<file path="config.mk">
export PLATFORM = ihp-sg13g2
export DESIGN_NAME = logic_issue_seq
export DESIGN_NICKNAME = d
export VERILOG_FILES = /design/src/rtl/logic_issue_seq_pkg.sv /design/src/rtl/logic_issue_seq_pipe_stage.sv /design/src/rtl/logic_issue_seq.sv
export SDC_FILE = /design/constraint.sdc
export NUM_CORES = 1
export LEC_CHECK = 0
export ABC_AREA = 1
export BUFFER_PORTS_ARGS = -buffer_cell sg13g2_buf_2
export CORE_MARGIN = 20
export CORE_UTILIZATION = 49
export CTS_CLUSTER_SIZE = 4
export DETAILED_ROUTE_END_ITERATION = 7
export GPL_ROUTABILITY_DRIVEN = 0
export PLACE_DENSITY_LB_ADDON = 0.12
export SLEW_MARGIN = 30
export SYNTH_ARGS = -nofsm -noshare
export SYNTH_HDL_FRONTEND = slang
export SYNTH_SLANG_ARGS = --single-unit
</file>
<file path="constraint.sdc">
create_clock -name module_clk_i -period 1.15 [get_ports module_clk_i]
set_input_delay 0.0575 -clock module_clk_i [delete_from_list [all_inputs] [get_ports module_clk_i]]
set_output_delay 0.0575 -clock module_clk_i [all_outputs]
set_load 0.03 [all_outputs]
</file>
<file path="src/rtl/logic_issue_seq_pkg.sv">
// Shared types and opcode decode for the vector logic sequencer.
// Latency: n/a (declarations and a pure combinational helper only).
// Backpressure: n/a.
package vect_pkg;

  // Opcode layout is {funct6, group}. Group 0 is INT (OPIV*), group 1 is MULT (OPMVV).
  localparam logic       GRP_INT    = 1'b0;
  localparam logic [5:0] F6_VAND    = 6'b001001;
  localparam logic [5:0] F6_VOR     = 6'b001010;
  localparam logic [5:0] F6_VXOR    = 6'b001011;
  // Mask-logical ops (vmandn..vmxnor) occupy funct6 6'b011xxx in the MULT group.
  localparam logic [2:0] F6_MASK_HI = 3'b011;

  // VADD INT encoding: never decoded as a logic op, so the unit stays gated.
  localparam logic [6:0] LOGIC_NOP  = 7'h00;

  typedef enum logic [1:0] {
    IDLE  = 2'd0,
    ISSUE = 2'd1,
    DRAIN = 2'd2
  } seq_state_e;

  function automatic logic is_logic_op(input logic [6:0] ocode);
    logic [5:0] f6;
    logic       ok;
    f6 = ocode[6:1];
    if (ocode[0] == GRP_INT) begin
      ok = (f6 == F6_VAND) || (f6 == F6_VOR) || (f6 == F6_VXOR);
    end else begin
      ok = (f6[5:3] == F6_MASK_HI);
    end
    return ok;
  endfunction

endpackage

</file>
<file path="src/rtl/logic_issue_seq_pipe_stage.sv">
// EX->WB register holding the captured logic-unit result with its element index.
// Latency: 1 cycle.
// Backpressure: none; flush drops the in-flight element.
module logic_pipe_stage #(
  parameter int DATA_WIDTH = 32,
  parameter int VL_W       = 6
) (
  input  logic                  clk,
  input  logic                  rst_n,
  input  logic                  flush,
  input  logic                  in_vld,
  input  logic                  in_last,
  input  logic [VL_W-1:0]       in_idx,
  input  logic [DATA_WIDTH-1:0] in_dat,
  output logic                  out_vld,
  output logic                  out_last,
  output logic [VL_W-1:0]       out_idx,
  output logic [DATA_WIDTH-1:0] out_dat
);

  // Capture valid/last/index/data each cycle; flush kills the valid.
  always_ff @(posedge clk or negedge rst_n) begin
    if (!rst_n) begin
      out_vld  <= 1'b0;
      out_last <= 1'b0;
      out_idx  <= '0;
      out_dat  <= '0;
    end else begin
      out_vld  <= in_vld & ~flush;
      out_last <= in_last;
      out_idx  <= in_idx;
      out_dat  <= in_dat;
    end
  end

endmodule

</file>
<file path="src/rtl/logic_issue_seq.sv">
// Element sequencer feeding the vector logic unit: VRF read -> EX -> WB, one element per cycle.
// Latency: accept at cycle 0, first write at cycle 3, last write and done at cycle vl+2.
// Backpressure: instr_ready_o only in IDLE without flush; no stalls once an instruction is issued.
module logic_issue_seq
  import vect_pkg::*;
#(
  parameter int DATA_WIDTH = 32,
  parameter int MAX_VL     = 32,
  parameter int VL_W       = $clog2(MAX_VL + 1),
  parameter int REG_AW     = 5
) (
  input  logic                  module_clk_i,
  input  logic                  rst_ni,
  input  logic                  flush_i,
  input  logic                  instr_valid_i,
  output logic                  instr_ready_o,
  input  logic [6:0]            instr_ocode_i,
  input  logic [REG_AW-1:0]     instr_vd_i,
  input  logic [REG_AW-1:0]     instr_vs1_i,
  input  logic [REG_AW-1:0]     instr_vs2_i,
  input  logic [VL_W-1:0]       instr_vl_i,
  input  logic                  instr_scalar_en_i,
  input  logic [DATA_WIDTH-1:0] instr_scalar_i,
  output logic                  rf_rd_en_o,
  output logic [REG_AW-1:0]     rf_rd_reg1_o,
  output logic [REG_AW-1:0]     rf_rd_reg2_o,
  output logic [VL_W-1:0]       rf_rd_idx_o,
  input  logic [DATA_WIDTH-1:0] rf_rd_data1_i,
  input  logic [DATA_WIDTH-1:0] rf_rd_data2_i,
  output logic                  alu_e_o,
  output logic [6:0]            alu_ocode_o,
  output logic [DATA_WIDTH-1:0] alu_a_o,
  output logic [DATA_WIDTH-1:0] alu_b_o,
  input  logic [DATA_WIDTH-1:0] alu_result_i,
  output logic                  rf_wr_en_o,
  output logic [REG_AW-1:0]     rf_wr_reg_o,
  output logic [VL_W-1:0]       rf_wr_idx_o,
  output logic [DATA_WIDTH-1:0] rf_wr_data_o,
  output logic                  busy_o,
  output logic                  done_o,
  output logic                  err_o
);

  seq_state_e            state_q, state_d;
  logic                  run_q;
  logic [6:0]            ocode_q;
  logic [REG_AW-1:0]     vd_q, vs1_q, vs2_q;
  logic [VL_W-1:0]       vl_q, rd_idx_q, vl_clip;
  logic                  scalar_en_q;
  logic [DATA_WIDTH-1:0] scalar_q;
  logic                  accept, acc_legal, acc_issue, last_rd;
  logic                  imm_done_q, imm_err_q;
  logic                  ex_vld_q, ex_last_q;
  logic [VL_W-1:0]       ex_idx_q;
  logic [DATA_WIDTH-1:0] a_hold_q, b_hold_q, b_sel;
  logic                  wb_vld, wb_last;
  logic [VL_W-1:0]       wb_idx;
  logic [DATA_WIDTH-1:0] wb_dat;

  // run_q keeps ready low while reset is held so every output reads 0 in reset.
  assign instr_ready_o = run_q & (state_q == IDLE) & ~flush_i;
  assign accept        = instr_valid_i & instr_ready_o;
  assign vl_clip       = (instr_vl_i > VL_W'(MAX_VL)) ? VL_W'(MAX_VL) : instr_vl_i;
  assign acc_legal     = is_logic_op(instr_ocode_i);
  assign acc_issue     = accept & acc_legal & (vl_clip != '0);
  assign last_rd       = (rd_idx_q == vl_q - VL_W'(1));
  assign b_sel         = scalar_en_q ? scalar_q : rf_rd_data1_i;

  // Next-state: issue reads until the last index, drain until the last write retires.
  always_comb begin
    state_d = state_q;
    case (state_q)
      IDLE:    if (acc_issue) state_d = ISSUE;
      ISSUE:   if (last_rd) state_d = DRAIN;
      DRAIN:   if (wb_vld && wb_last) state_d = IDLE;
      default: state_d = IDLE;
    endcase
    if (flush_i) state_d = IDLE;
  end

  // State register plus the out-of-reset flag gating instr_ready_o.
  always_ff @(posedge module_clk_i or negedge rst_ni) begin
    if (!rst_ni) begin
      state_q <= IDLE;
      run_q   <= 1'b0;
    end else begin
      state_q <= state_d;
      run_q   <= 1'b1;
    end
  end

  // Latch the instruction fields on accept; vl is clipped to MAX_VL here.
  always_ff @(posedge module_clk_i or negedge rst_ni) begin
    if (!rst_ni) begin
      ocode_q     <= LOGIC_NOP;
      vd_q        <= '0;
      vs1_q       <= '0;
      vs2_q       <= '0;
      vl_q        <= '0;
      scalar_en_q <= 1'b0;
      scalar_q    <= '0;
    end else if (accept) begin
      ocode_q     <= instr_ocode_i;
      vd_q        <= instr_vd_i;
      vs1_q       <= instr_vs1_i;
      vs2_q       <= instr_vs2_i;
      vl_q        <= vl_clip;
      scalar_en_q <= instr_scalar_en_i;
      scalar_q    <= instr_scalar_i;
    end
  end

  // Read index counter and the one-cycle completion pulse for vl=0 / illegal opcodes.
  always_ff @(posedge module_clk_i or negedge rst_ni) begin
    if (!rst_ni) begin
      rd_idx_q   <= '0;
      imm_done_q <= 1'b0;
      imm_err_q  <= 1'b0;
    end else begin
      if (accept) rd_idx_q <= '0;
      else if (state_q == ISSUE) rd_idx_q <= rd_idx_q + VL_W'(1);
      imm_done_q <= accept & ~acc_issue;
      imm_err_q  <= accept & ~acc_legal;
    end
  end

  // EX stage tracks which read is returning this cycle.
  always_ff @(posedge module_clk_i or negedge rst_ni) begin
    if (!rst_ni) begin
      ex_vld_q  <= 1'b0;
      ex_last_q <= 1'b0;
      ex_idx_q  <= '0;
    end else begin
      ex_vld_q  <= (state_q == ISSUE) & ~flush_i;
      ex_last_q <= last_rd;
      ex_idx_q  <= rd_idx_q;
    end
  end

  // Operand hold so the unit inputs stay still while it is disabled.
  always_ff @(posedge module_clk_i or negedge rst_ni) begin
    if (!rst_ni) begin
      a_hold_q <= '0;
      b_hold_q <= '0;
    end else if (ex_vld_q) begin
      a_hold_q <= rf_rd_data2_i;
      b_hold_q <= b_sel;
    end
  end

  assign alu_e_o     = ex_vld_q;
  assign alu_ocode_o = ex_vld_q ? ocode_q : LOGIC_NOP;
  assign alu_a_o     = ex_vld_q ? rf_rd_data2_i : a_hold_q;
  assign alu_b_o     = ex_vld_q ? b_sel : b_hold_q;

  logic_pipe_stage #(
    .DATA_WIDTH(DATA_WIDTH),
    .VL_W      (VL_W)
  ) u_wb (
    .clk     (module_clk_i),
    .rst_n   (rst_ni),
    .flush   (flush_i),
    .in_vld  (ex_vld_q),
    .in_last (ex_last_q),
    .in_idx  (ex_idx_q),
    .in_dat  (alu_result_i),
    .out_vld (wb_vld),
    .out_last(wb_last),
    .out_idx (wb_idx),
    .out_dat (wb_dat)
  );

  assign rf_rd_en_o   = (state_q == ISSUE);
  assign rf_rd_reg1_o = vs1_q;
  assign rf_rd_reg2_o = vs2_q;
  assign rf_rd_idx_o  = rd_idx_q;
  assign rf_wr_en_o   = wb_vld;
  assign rf_wr_reg_o  = vd_q;
  assign rf_wr_idx_o  = wb_idx;
  assign rf_wr_data_o = wb_dat;
  // A flush landing on the final write cancels the completion of that instruction.
  assign done_o       = (wb_vld & wb_last & ~flush_i) | imm_done_q;
  assign err_o        = imm_err_q;
  assign busy_o       = (state_q != IDLE) | imm_done_q;

endmodule

</file>
==> summary.md, run 1 <==
| Metric | Value |
|---|---|
| Ports | `298` |
| Simple-gate portion of the synthesized area | `7.36%` |
| Yosys Warn Count | `1` |
| Routed wire per std cell | `36.9 um` |
| Most frequent standard cell in the layout excluding fill and tap cells | `sg13g2_buf_2` |
| Tightest Hold Check Type | `input pin to register` |
| Number of endpoints with negative hold slack in the final report | `0` |
| Total of flip-flops plus latches after synthesis | `184` |
| Library cells used by synthesis | `26` |
| Worst skew pair latency | `0.38 ns` |
| Tap cells | `0` |
| Worst ir drop on vdd | `33.4 mV` |
| Biggest area contributors in the synthesized netlist | `sg13g2_dfrbpq_1 69%, sg13g2_mux2_1 7.3%, sg13g2_a21oi_1 4.7%` |
| Per-cell via count in the routed design | `6.03` |
| Outcome | `finished, violations left` |
| Master cell of the clock root buffer | `sg13g2_buf_8` |
| Maximum fanout encountered on the critical timing path | `7` |
| Type of the worst setup path | `register to primary output` |
| Via count of the first global-routing pass | `7170` |
| Fraction of synthesized cell area taken by the top area cell type | `69.4%` |
| CTS H-tree lvls | `5` |
| Global-route wire length before repair | `58.6 mm` |
| Placement Cell Area | `16300 um2` |
| Sum of routed wire length over all layers | `44.7 mm` |
| Violations in the final reports | `fanout limit, setup timing` |
| Number of sinks on the clock net | `184` |
| Critical Path RT | `1.09 ns` |
| Number of buffer cells added on primary ports | `297` |
| First-iteration detailed-routing DRC count | `552` |
| Largest family of logic cells by synthesized area | `compound AO/OA/AOI/OAI gates` |
| XOR/XNOR share of the synthesized area | `0.447%` |
| Synthesized-area fraction occupied by ao, oa, aoi and oai cells | `11.0%` |
| Arrival @ worst endpoint | `1.32 ns` |
| Growth of design area from synthesis to finish | `72.0%` |
| Total power per unit cell area | `943 nW/um2` |
| Portion of netlist area occupied by mux cells | `7.26%` |
| Synthesized instance count | `595` |
| Net count of the mapped netlist | `756` |
| Area of combinational cells with multiple inputs | `3430 um2` |
| Summed area of non-filler cells in the final layout | `22300 um2` |
| Max capacitance violation total | `0` |
| Maximum number of buffers from clock root to sink | `3` |
| Combined global-route utilization of all metal layers | `12.8%` |
| Most frequent cells in the layout | `253 x sg13g2_buf_2, 180 x sg13g2_dfrbpq_1, 141 x sg13g2_dlygate4sd3_1` |
| Pin count of the biggest net entering global routing | `17` |
| Nets | `1365` |
| Clock Pin Slew Worst Setup and Hold Paths | `0.03 ns` |
| Setup Viol. Count Final | `65` |
| Highest Clock Rate | `725 MHz` |
| Fin worst setup slack | `-0.229 ns` |
| Grt total ovfl | `0` |
| Cell Area, Synth | `13000 um2` |
| DRC violations left | `0` |
| Register Area | `9020 um2` |
| Number of rows in the core area | `42` |
| Mean Syn Cell Area | `21.8 um2` |
| Area of the core | `25800 um2` |
| Initial core utilization | `50.5%` |
| Post-detail-place hpwl | `25.5 mm` |
| Element type at the critical path start | `register` |
| Layout fillers | `671` |
| Number of iterations in the first detailed-routing pass | `4` |
| Height of the die | `203 um` |
| Antenna violations before repair | `0` |
| Number of nets still failing antenna checks after routing | `0` |
| Number of buffers created by CTS | `49` |
| Max Clock Skew | `0.0112 ns` |
| Final-report max-slew violation count | `0` |
| Overall die area | `41200 um2` |
| Worst reg2reg path depth | `7` |
| Total negative slack for setup checks | `-6.37 ns` |
| Share of cells above drive strength 1 | `37.3%` |
| Cell taking the most area after synthesis | `sg13g2_dfrbpq_1` |
| Minimum clock period after layout | `1.38 ns` |
| Final clock period utilization by the worst path | `120%` |
| RSZ-0062 raised after global routing | `yes` |
| Pins over their fanout limit | `1` |
| Portion of the post-synthesis area used by sequential elements | `69.4%` |
| Hold-critical path depth | `4` |
| Least-Margin Pin Slew | `0.281 ns` |
| Die Span X | `203 um` |
| Tightest slew margin relative to the limit | `88.8%` |
| Diodes inserted | `0` |
| Clock tree from TritonCTS | `built` |
| Lkg Pwr | `514 nW` |
| Vias | `7302` |
| Critical Path Sink Type | `primary output` |
[per-layer routing]
layer / vias up / wire (um) / global-route usage [%]
Metal5: - / 0 / 0
Metal2: 3603 / 24900 / 35.5
Metal3: 343 / 16600 / 17.1
Metal4: 0 / 3160 / 0.834
Metal1: 3356 / - / -
[final cells by class]
cell class	instances	area share [%]
Inverter	61	1.59
Multi-Input combinational cell	320	15.4
Clock buffer	49	6.73
Tie cell	1	0.0325
Clock inverter	8	0.195
Timing Repair Buffer	587	35.7
Sequential cell	184	40.4
[Yosys cell counts]
| master | count |
|---|---|
| sg13g2_nand2b_1 | 2 |
| sg13g2_nor3_1 | 6 |
| sg13g2_a21o_1 | 32 |
| sg13g2_buf_4 | 3 |
| sg13g2_nand3_1 | 7 |
| sg13g2_nand4_1 | 2 |
| sg13g2_o21ai_1 | 45 |
| sg13g2_buf_2 | 8 |
| sg13g2_nand2_1 | 37 |
| sg13g2_xnor2_1 | 3 |
| sg13g2_nor2b_1 | 2 |
| sg13g2_or2_1 | 1 |
| sg13g2_tiehi | 1 |
| sg13g2_xor2_1 | 1 |
| sg13g2_nor2_1 | 49 |
| sg13g2_mux2_1 | 52 |
| sg13g2_inv_1 | 59 |
| sg13g2_buf_1 | 18 |
| sg13g2_nor2_2 | 6 |
| sg13g2_inv_4 | 1 |
| sg13g2_a21oi_1 | 68 |
| sg13g2_nor2b_2 | 3 |
| sg13g2_inv_2 | 1 |
| sg13g2_dfrbpq_1 | 184 |
| sg13g2_nand2_2 | 3 |
| sg13g2_and2_2 | 1 |
[power breakdown]
| group | switching [W] | internal (W) |
|---|---|---|
| combinational | 0.00221 | 0.00231 |
| clock | 0.00213 | 0.00415 |
| sequential | 0.000302 | 0.00997 |
| total | 0.00465 | 0.0164 |
[sequential cells by signal, indices dropped and copies added (netlist names), 2 cells and up]
register / flops
a_hold_q: 32
b_hold_q: 32
ex_idx_q: 6
ocode_q: 7
rf_rd_idx_o: 6
rf_rd_reg1_o: 5
rf_rd_reg2_o: 5
rf_wr_reg_o: 5
scalar_q: 32
state_q: 2
u_wb.out_dat: 32
u_wb.out_idx: 6
vl_q: 6
[what timing repair did]
action / CTS / global route
hold buffers: 141 / 0
gates resized for setup: 152 / 71
pin swaps: 22 / 14
setup buffers: 27 / 36
hold endpoints to repair: 146 / 0
setup endpoints to repair: 71 / 108
[critical path, cell delays in order, from the launching register on]
cell and delay (ns):
sg13g2_dfrbpq_2 0.20, sg13g2_buf_8 0.10, sg13g2_buf_1 0.09, sg13g2_buf_8 0.09, sg13g2_o21ai_1 0.13, sg13g2_a21oi_1 0.08
sg13g2_a21o_1 0.15, sg13g2_buf_8 0.10
[cells by family after synthesis]
kind of cell / Yosys count
DFF: 184
other: 1
xor gates and xnor gates: 4
muxes: 52
buffers and inverters: 90
and+or+nand+nor: 119
AOI/OAI and AO/OA: 145
[per-stage QoR]
step	setup WS [ns]	instances	total power, W	hold WS, ns	utilization, %
after floorplan	0.106	595	0.0118	0.0897	-
after global placement	0.0521	952	0.0130	0.149	63.3
after detailed placement	-0.00187	952	0.0131	0.148	63.3
after CTS	-0.133	1177	0.0203	0.00289	83.5
after global routing	-0.317	1210	0.0216	0.0350	86.8
final	-0.229	1210	0.0211	0.0373	86.8
[worst paths after layout]
kind	start	slack, ns	endpoint
worst max-delay path	scalar_en_q	-0.23	alu_b_o[3]
max in group asynchronous	rst_ni	0.30	a_hold_q[2]
min in group asynchronous	rst_ni	0.32	scalar_q[26]
worst max register to register	state_q[0]	-0.01	scalar_q[10]
worst min register to register	ex_idx_q[2]	0.19	u_wb.out_idx[2]
worst min-delay path	rf_rd_data1_i[25]	0.04	b_hold_q[25]
Note: power is estimated with default switching activity, not from simulation.
==> inputs of run 2 (changes only) <==
--- a/config.mk
+++ b/config.mk
@@ -6,11 +6,11 @@
 export NUM_CORES = 1
 export LEC_CHECK = 0
 export ABC_AREA = 1
-export BUFFER_PORTS_ARGS = -buffer_cell sg13g2_buf_2
-export CORE_MARGIN = 20
-export CORE_UTILIZATION = 49
+export CORE_MARGIN = 25
+export CORE_UTILIZATION = 55
 export CTS_CLUSTER_SIZE = 4
 export DETAILED_ROUTE_END_ITERATION = 7
+export DONT_BUFFER_PORTS = 1
 export GPL_ROUTABILITY_DRIVEN = 0
 export PLACE_DENSITY_LB_ADDON = 0.12
 export SLEW_MARGIN = 30
==> summary.md, run 2 (synthesis results as in run 1) <==
| Metric | Value |
|---|---|
| Pin count of the biggest net entering global routing | `185` |
| Detail Route Metal4 WL | `2.14 mm` |
| Least-Margin Pin Slew | `0.347 ns` |
| Routed wire per std cell | `41.6 um` |
| Growth of design area from synthesis to finish | `53.9%` |
| Via count of the first global-routing pass | `6025` |
| RSZ-0062 raised after global routing | `yes` |
| Die Span X | `204 um` |
| Metal3 routed wirelength | `15.6 mm` |
| Worst skew pair latency | `0.38 ns` |
| WHS | `-0.195 ns` |
| Clock Pin Slew Worst Setup and Hold Paths | `0.03 ns` |
| Critical Path Sink Type | `primary output` |
| Element type at the critical path start | `register` |
| Tightest Hold Check Type | `input pin to async pin` |
| Area of combinational cells with multiple inputs | `3460 um2` |
| Combined global-route utilization of all metal layers | `11.7%` |
| CP startpoint | `scalar_en_q` |
| Grt total ovfl | `0` |
| Arrival @ worst endpoint | `1.28 ns` |
| Layout Cells excl Fill | `971` |
| Number of sinks on the clock net | `184` |
| Share of cells above drive strength 1 | `20.4%` |
| Most frequent cells in the layout | `182 x sg13g2_dfrbpq_1, 155 x sg13g2_dlygate4sd3_1, 83 x sg13g2_buf_8` |
| Worst ir drop on vdd | `23.3 mV` |
| Sum of routed wire length over all layers | `40.4 mm` |
| Setup Viol. Count Final | `66` |
| Per-cell via count in the routed design | `6.39` |
| Total power per unit cell area | `1030 nW/um2` |
| Maximum number of buffers from clock root to sink | `3` |
| Most frequent standard cell in the layout excluding fill and tap cells | `sg13g2_dfrbpq_1` |
| Tap cells | `0` |
| Number of iterations in the first detailed-routing pass | `5` |
| Outcome | `finished, violations left` |
| Termination of the worst setup path | `alu_b_o[7]` |
| Global-route wire length before repair | `53.0 mm` |
| Max Clock Skew | `0.0135 ns` |
| Register Area | `9020 um2` |
| Fin worst setup slack | `-0.185 ns` |
| Max capacitance violation total | `0` |
| Clock tree from TritonCTS | `built` |
| Number of buffer cells added on primary ports | `0` |
| Highest Clock Rate | `749 MHz` |
| Summed area of non-filler cells in the final layout | `20000 um2` |
| Post-placement cell count | `693` |
| First-iteration detailed-routing DRC count | `520` |
| Initial core utilization | `56.1%` |
| Antenna violations before repair | `0` |
| DRT Metal2 WL | `22.7 mm` |
| Height of the die | `204 um` |
| Diodes inserted | `0` |
| Post-layout util | `86.4%` |
| Vias | `6207` |
| Placement Cell Area | `14300 um2` |
| Critical Path RT | `1.09 ns` |
| Number of buffers created by CTS | `49` |
| Worst reg2reg path depth | `11` |
| Overall die area | `41500 um2` |
| Setup slack of the most critical reg-to-reg path | `-0.16 ns` |
| CTS H-tree lvls | `5` |
| DRC violations left | `0` |
| Nets | `1126` |
| Critical R2R Launch | `alu_e_o` |
| Minimum clock period after layout | `1.33 ns` |
| Master cell of the clock root buffer | `sg13g2_buf_8` |
| Violations in the final reports | `hold timing, fanout limit, setup timing` |
| Number of rows in the core area | `40` |
| Final-report max-slew violation count | `0` |
| Tightest slew margin relative to the limit | `86.2%` |
| Lkg Pwr | `468 nW` |
| Worst r2r dst | `b_hold_q[19]` |
| Number of endpoints with negative hold slack in the final report | `184` |
| Layout fillers | `567` |
| Ports | `298` |
| Type of the worst setup path | `register to primary output` |
| Pins over their fanout limit | `1` |
| Final clock period utilization by the worst path | `116%` |
| Number of nets still failing antenna checks after routing | `0` |
| Total negative slack for setup checks | `-6.68 ns` |
| Maximum fanout encountered on the critical timing path | `8` |
| Area of the core | `23200 um2` |
| Post-detail-place hpwl | `22.9 mm` |
run 2: cell count changes in the layout (fill, tap and decap cells not counted), moves of 6 or more:
cell                  previous run  this run
sg13g2_buf_16                   37        31
sg13g2_dlygate4sd3_1           141       155
sg13g2_buf_8                    89        83
sg13g2_buf_2                   253         8
run 2: worst min path at each step:
stage | startpoint | end | cells past startpoint
floorplan | alu_result_i[0] | u_wb.out_dat[0] | 0
global placement | alu_result_i[19] | u_wb.out_dat[19] | 0
detailed placement | alu_result_i[6] | u_wb.out_dat[6] | 0
CTS | rst_ni | u_wb.out_dat[17] | 0
global route | rst_ni | u_wb.out_dat[17] | 0
finish | rst_ni | u_wb.out_dat[17] | 0
run 2: critical path: stages (launching register included):
cell	delay [ns]
sg13g2_dfrbpq_2	0.24
sg13g2_buf_8	0.11
sg13g2_buf_16	0.08
sg13g2_o21ai_1	0.15
sg13g2_a21oi_2	0.08
sg13g2_a21o_1	0.15
sg13g2_buf_8	0.10
run 2: metrics by stage:
step,power [W],worst slack [ns]
after floorplan,0.0118,0.106
after global placement,0.0130,0.124
after detailed placement,0.0130,0.0803
after CTS,0.0199,-0.145
after global routing,0.0212,-0.293
final,0.0206,-0.185
run 2: power by group:
part | internal [W] | switching (W)
clock network | 0.00415 | 0.00210
registers | 0.00997 | 0.000490
logic | 0.00208 | 0.00184
total | 0.0162 | 0.00443
run 2: layer usage:
metal / part of all wire [%] / track usage (%)
Metal4: 5.3 / 0.380
Metal2: 56 / 32.7
Metal5: 0 / 0
Metal3: 39 / 15.8
run 2: final cells by class:
type / count / area share (%)
sequential: 184 / 45.1
timing repair buffer: 348 / 28.1
multi-input combinational: 320 / 17.3
clock buffer: 49 / 7.52
inverter: 61 / 1.78
clock inverter: 8 / 0.218
tie: 1 / 0.0363
run 2: timing repair:
action	in CTS	in global routing
hold endpoints to repair	338	96
endpoints found under the setup margin	67	87
setup buffers	24	46
hold buffers	155	1
pin swaps	14	14
resized for setup	77	65
==> inputs of run 3 (changes only) <==
--- a/config.mk
+++ b/config.mk
@@ -7,7 +7,7 @@
 export LEC_CHECK = 0
 export ABC_AREA = 1
 export CORE_MARGIN = 25
-export CORE_UTILIZATION = 55
+export CORE_UTILIZATION = 60
 export CTS_CLUSTER_SIZE = 4
 export DETAILED_ROUTE_END_ITERATION = 7
 export DONT_BUFFER_PORTS = 1
==> summary.md, run 3 (synthesis results as in run 1) <==
| Metric | Value |
|---|---|
| Nets | `1128` |
| DRT Metal2 WL | `25.4 mm` |
| Lkg Pwr | `350 nW` |
| Via count of the first global-routing pass | `6240` |
| Grt total ovfl | `0` |
| Global-route wire length before repair | `56.7 mm` |
| Kind of cell adding the most delay to the critical path | `buffers and inverters` |
| Tightest Hold Check Type | `input pin to async pin` |
| Per-cell via count in the routed design | `7.20` |
| Sum of routed wire length over all layers | `47.6 mm` |
| Critical Path Sink Type | `primary output` |
| Combined global-route utilization of all metal layers | `13.5%` |
| Highest Clock Rate | `694 MHz` |
| Die Span X | `197 um` |
| Number of rows in the core area | `38` |
| Type of the worst setup path | `register to primary output` |
| Tightest slew margin relative to the limit | `86.5%` |
| RSZ-0062 raised after global routing | `yes` |
| Clock tree from TritonCTS | `built` |
| Maximum number of buffers from clock root to sink | `3` |
| Outcome | `finished, violations left` |
| Number of sinks on the clock net | `184` |
| Detail Route Metal4 WL | `4.68 mm` |
| Height of the die | `197 um` |
| DRC violations left | `0` |
| Fin worst setup slack | `-0.291 ns` |
| Share of cells above drive strength 1 | `22.2%` |
| Worst ir drop on vdd | `8.22 mV` |
| Worst skew pair latency | `0.38 ns` |
| Master cell of the clock root buffer | `sg13g2_buf_8` |
| Number of endpoints with negative hold slack in the final report | `184` |
| Pin count of the biggest net entering global routing | `185` |
| Cell-by-cell listing of the critical path | `buf_8, buf_1, buf_8, o21ai_1, a21oi_1, a21o_1, buf_8` |
| Setup slack of the most critical reg-to-reg path | `-0.09 ns` |
| Final-report max-slew violation count | `0` |
| Post-layout util | `94.3%` |
| Max Clock Skew | `0.0105 ns` |
| Longest individual stage delay on the worst path | `0.24 ns` |
| Arrival @ worst endpoint | `1.38 ns` |
| Library cell appearing most often on the critical path | `sg13g2_buf_8` |
| Number of nets still failing antenna checks after routing | `0` |
| Most frequent standard cell in the layout excluding fill and tap cells | `sg13g2_dfrbpq_1` |
| Element type at the critical path start | `register` |
| Minimum clock period after layout | `1.44 ns` |
| Least-Margin Pin Slew | `0.338 ns` |
| Diodes inserted | `0` |
| Vias | `7007` |
| Critical Path RT | `1.09 ns` |
| Pins over their fanout limit | `1` |
| Post-detail-place hpwl | `23.4 mm` |
| Most frequent cells in the layout | `180 x sg13g2_dfrbpq_1, 155 x sg13g2_dlygate4sd3_1, 92 x sg13g2_buf_8` |
| Number of buffers created by CTS | `49` |
| Initial core utilization | `61.8%` |
| Metal3 routed wirelength | `17.5 mm` |
| Maximum fanout encountered on the critical timing path | `7` |
| Violations in the final reports | `hold timing, fanout limit, setup timing` |
| Combined buffer and inverter count along the critical path | `4` |
| Overall die area | `38900 um2` |
| CTS H-tree lvls | `5` |
| Growth of design area from synthesis to finish | `52.6%` |
| Clock Pin Slew Worst Setup and Hold Paths | `0.03 ns` |
| First-iteration detailed-routing DRC count | `835` |
| Tap cells | `0` |
| Number of iterations in the first detailed-routing pass | `5` |
| Hold-fix buffers, CTS | `155` |
| Number of buffer cells added on primary ports | `0` |
| Antenna violations before repair | `0` |
| Ports | `298` |
| Routed wire per std cell | `48.9 um` |
| Max capacitance violation total | `0` |
| WHS | `-0.200 ns` |
| Area of the core | `21000 um2` |
| Total power per unit cell area | `1060 nW/um2` |
| Setup Viol. Count Final | `74` |
| Final clock period utilization by the worst path | `125%` |
| Master of the slowest instance on the critical path | `sg13g2_dfrbpq_2` |
[run 3: cell type report]
type / instances / area (um2)
tie: 1 / 7.26
multi-input combinational: 320 / 3480
sequential: 184 / 9020
clock inverter: 8 / 43.5
timing repair buffer: 350 / 5410
clock buffer: 49 / 1500
inverter: 61 / 374
fill: 347 / 1190
[run 3: worst paths after layout]
kind / start / endpoint / cells after the start
setup reg to reg: state_q[0] / rf_rd_idx_o[5] / 10
max in group asynchronous: rst_ni / b_hold_q[9] / 0
hold reg to reg: ex_idx_q[4] / u_wb.out_idx[4] / 0
min in group module_clk_i: instr_valid_i / state_q[0] / 6
hold / removal: rst_ni / a_hold_q[30] / 0
setup / recovery: scalar_en_q / alu_b_o[30] / 7
[run 3: timing repair]
action | in CTS | in global routing
setup buffers | 21 | 49
setup endpoints to repair | 75 | 120
gates resized for setup | 83 | 64
hold endpoints to repair | 293 | 151
pin swaps | 9 | 12
[run 3: power by group]
| group | switching, W | internal [W] | total [W] |
|---|---|---|---|
| Clock | 0.00227 | 0.00415 | 0.00643 |
| Combinational | 0.00198 | 0.00203 | 0.00400 |
| Sequential | 0.000545 | 0.00997 | 0.0105 |
| Total | 0.00480 | 0.0162 | 0.0209 |
[run 3: metal layers]
metal   GRT usage, %  share of wire [%]  vias up
Metal5             0              0.025        -
Metal4         0.659                9.8        4
Metal3          17.8                 37      534
Metal2          38.0                 53     3597
Metal1             -                  -     2872
[run 3: per-stage QoR]
step           setup WS, ns  area [um2]  instances  TNS [ns]  total power, W
6_report             -0.291       19800        973     -9.75          0.0209
5_1_grt              -0.367       19800        973    -13.85          0.0214
4_1_cts              -0.120       19100        926     -3.92          0.0200
3_5_place_dp        -0.0200       14400        693   -0.0437          0.0133
3_3_place_gp          0.119       14400        692         0          0.0132
2_1_floorplan         0.106       13000        595         0          0.0118
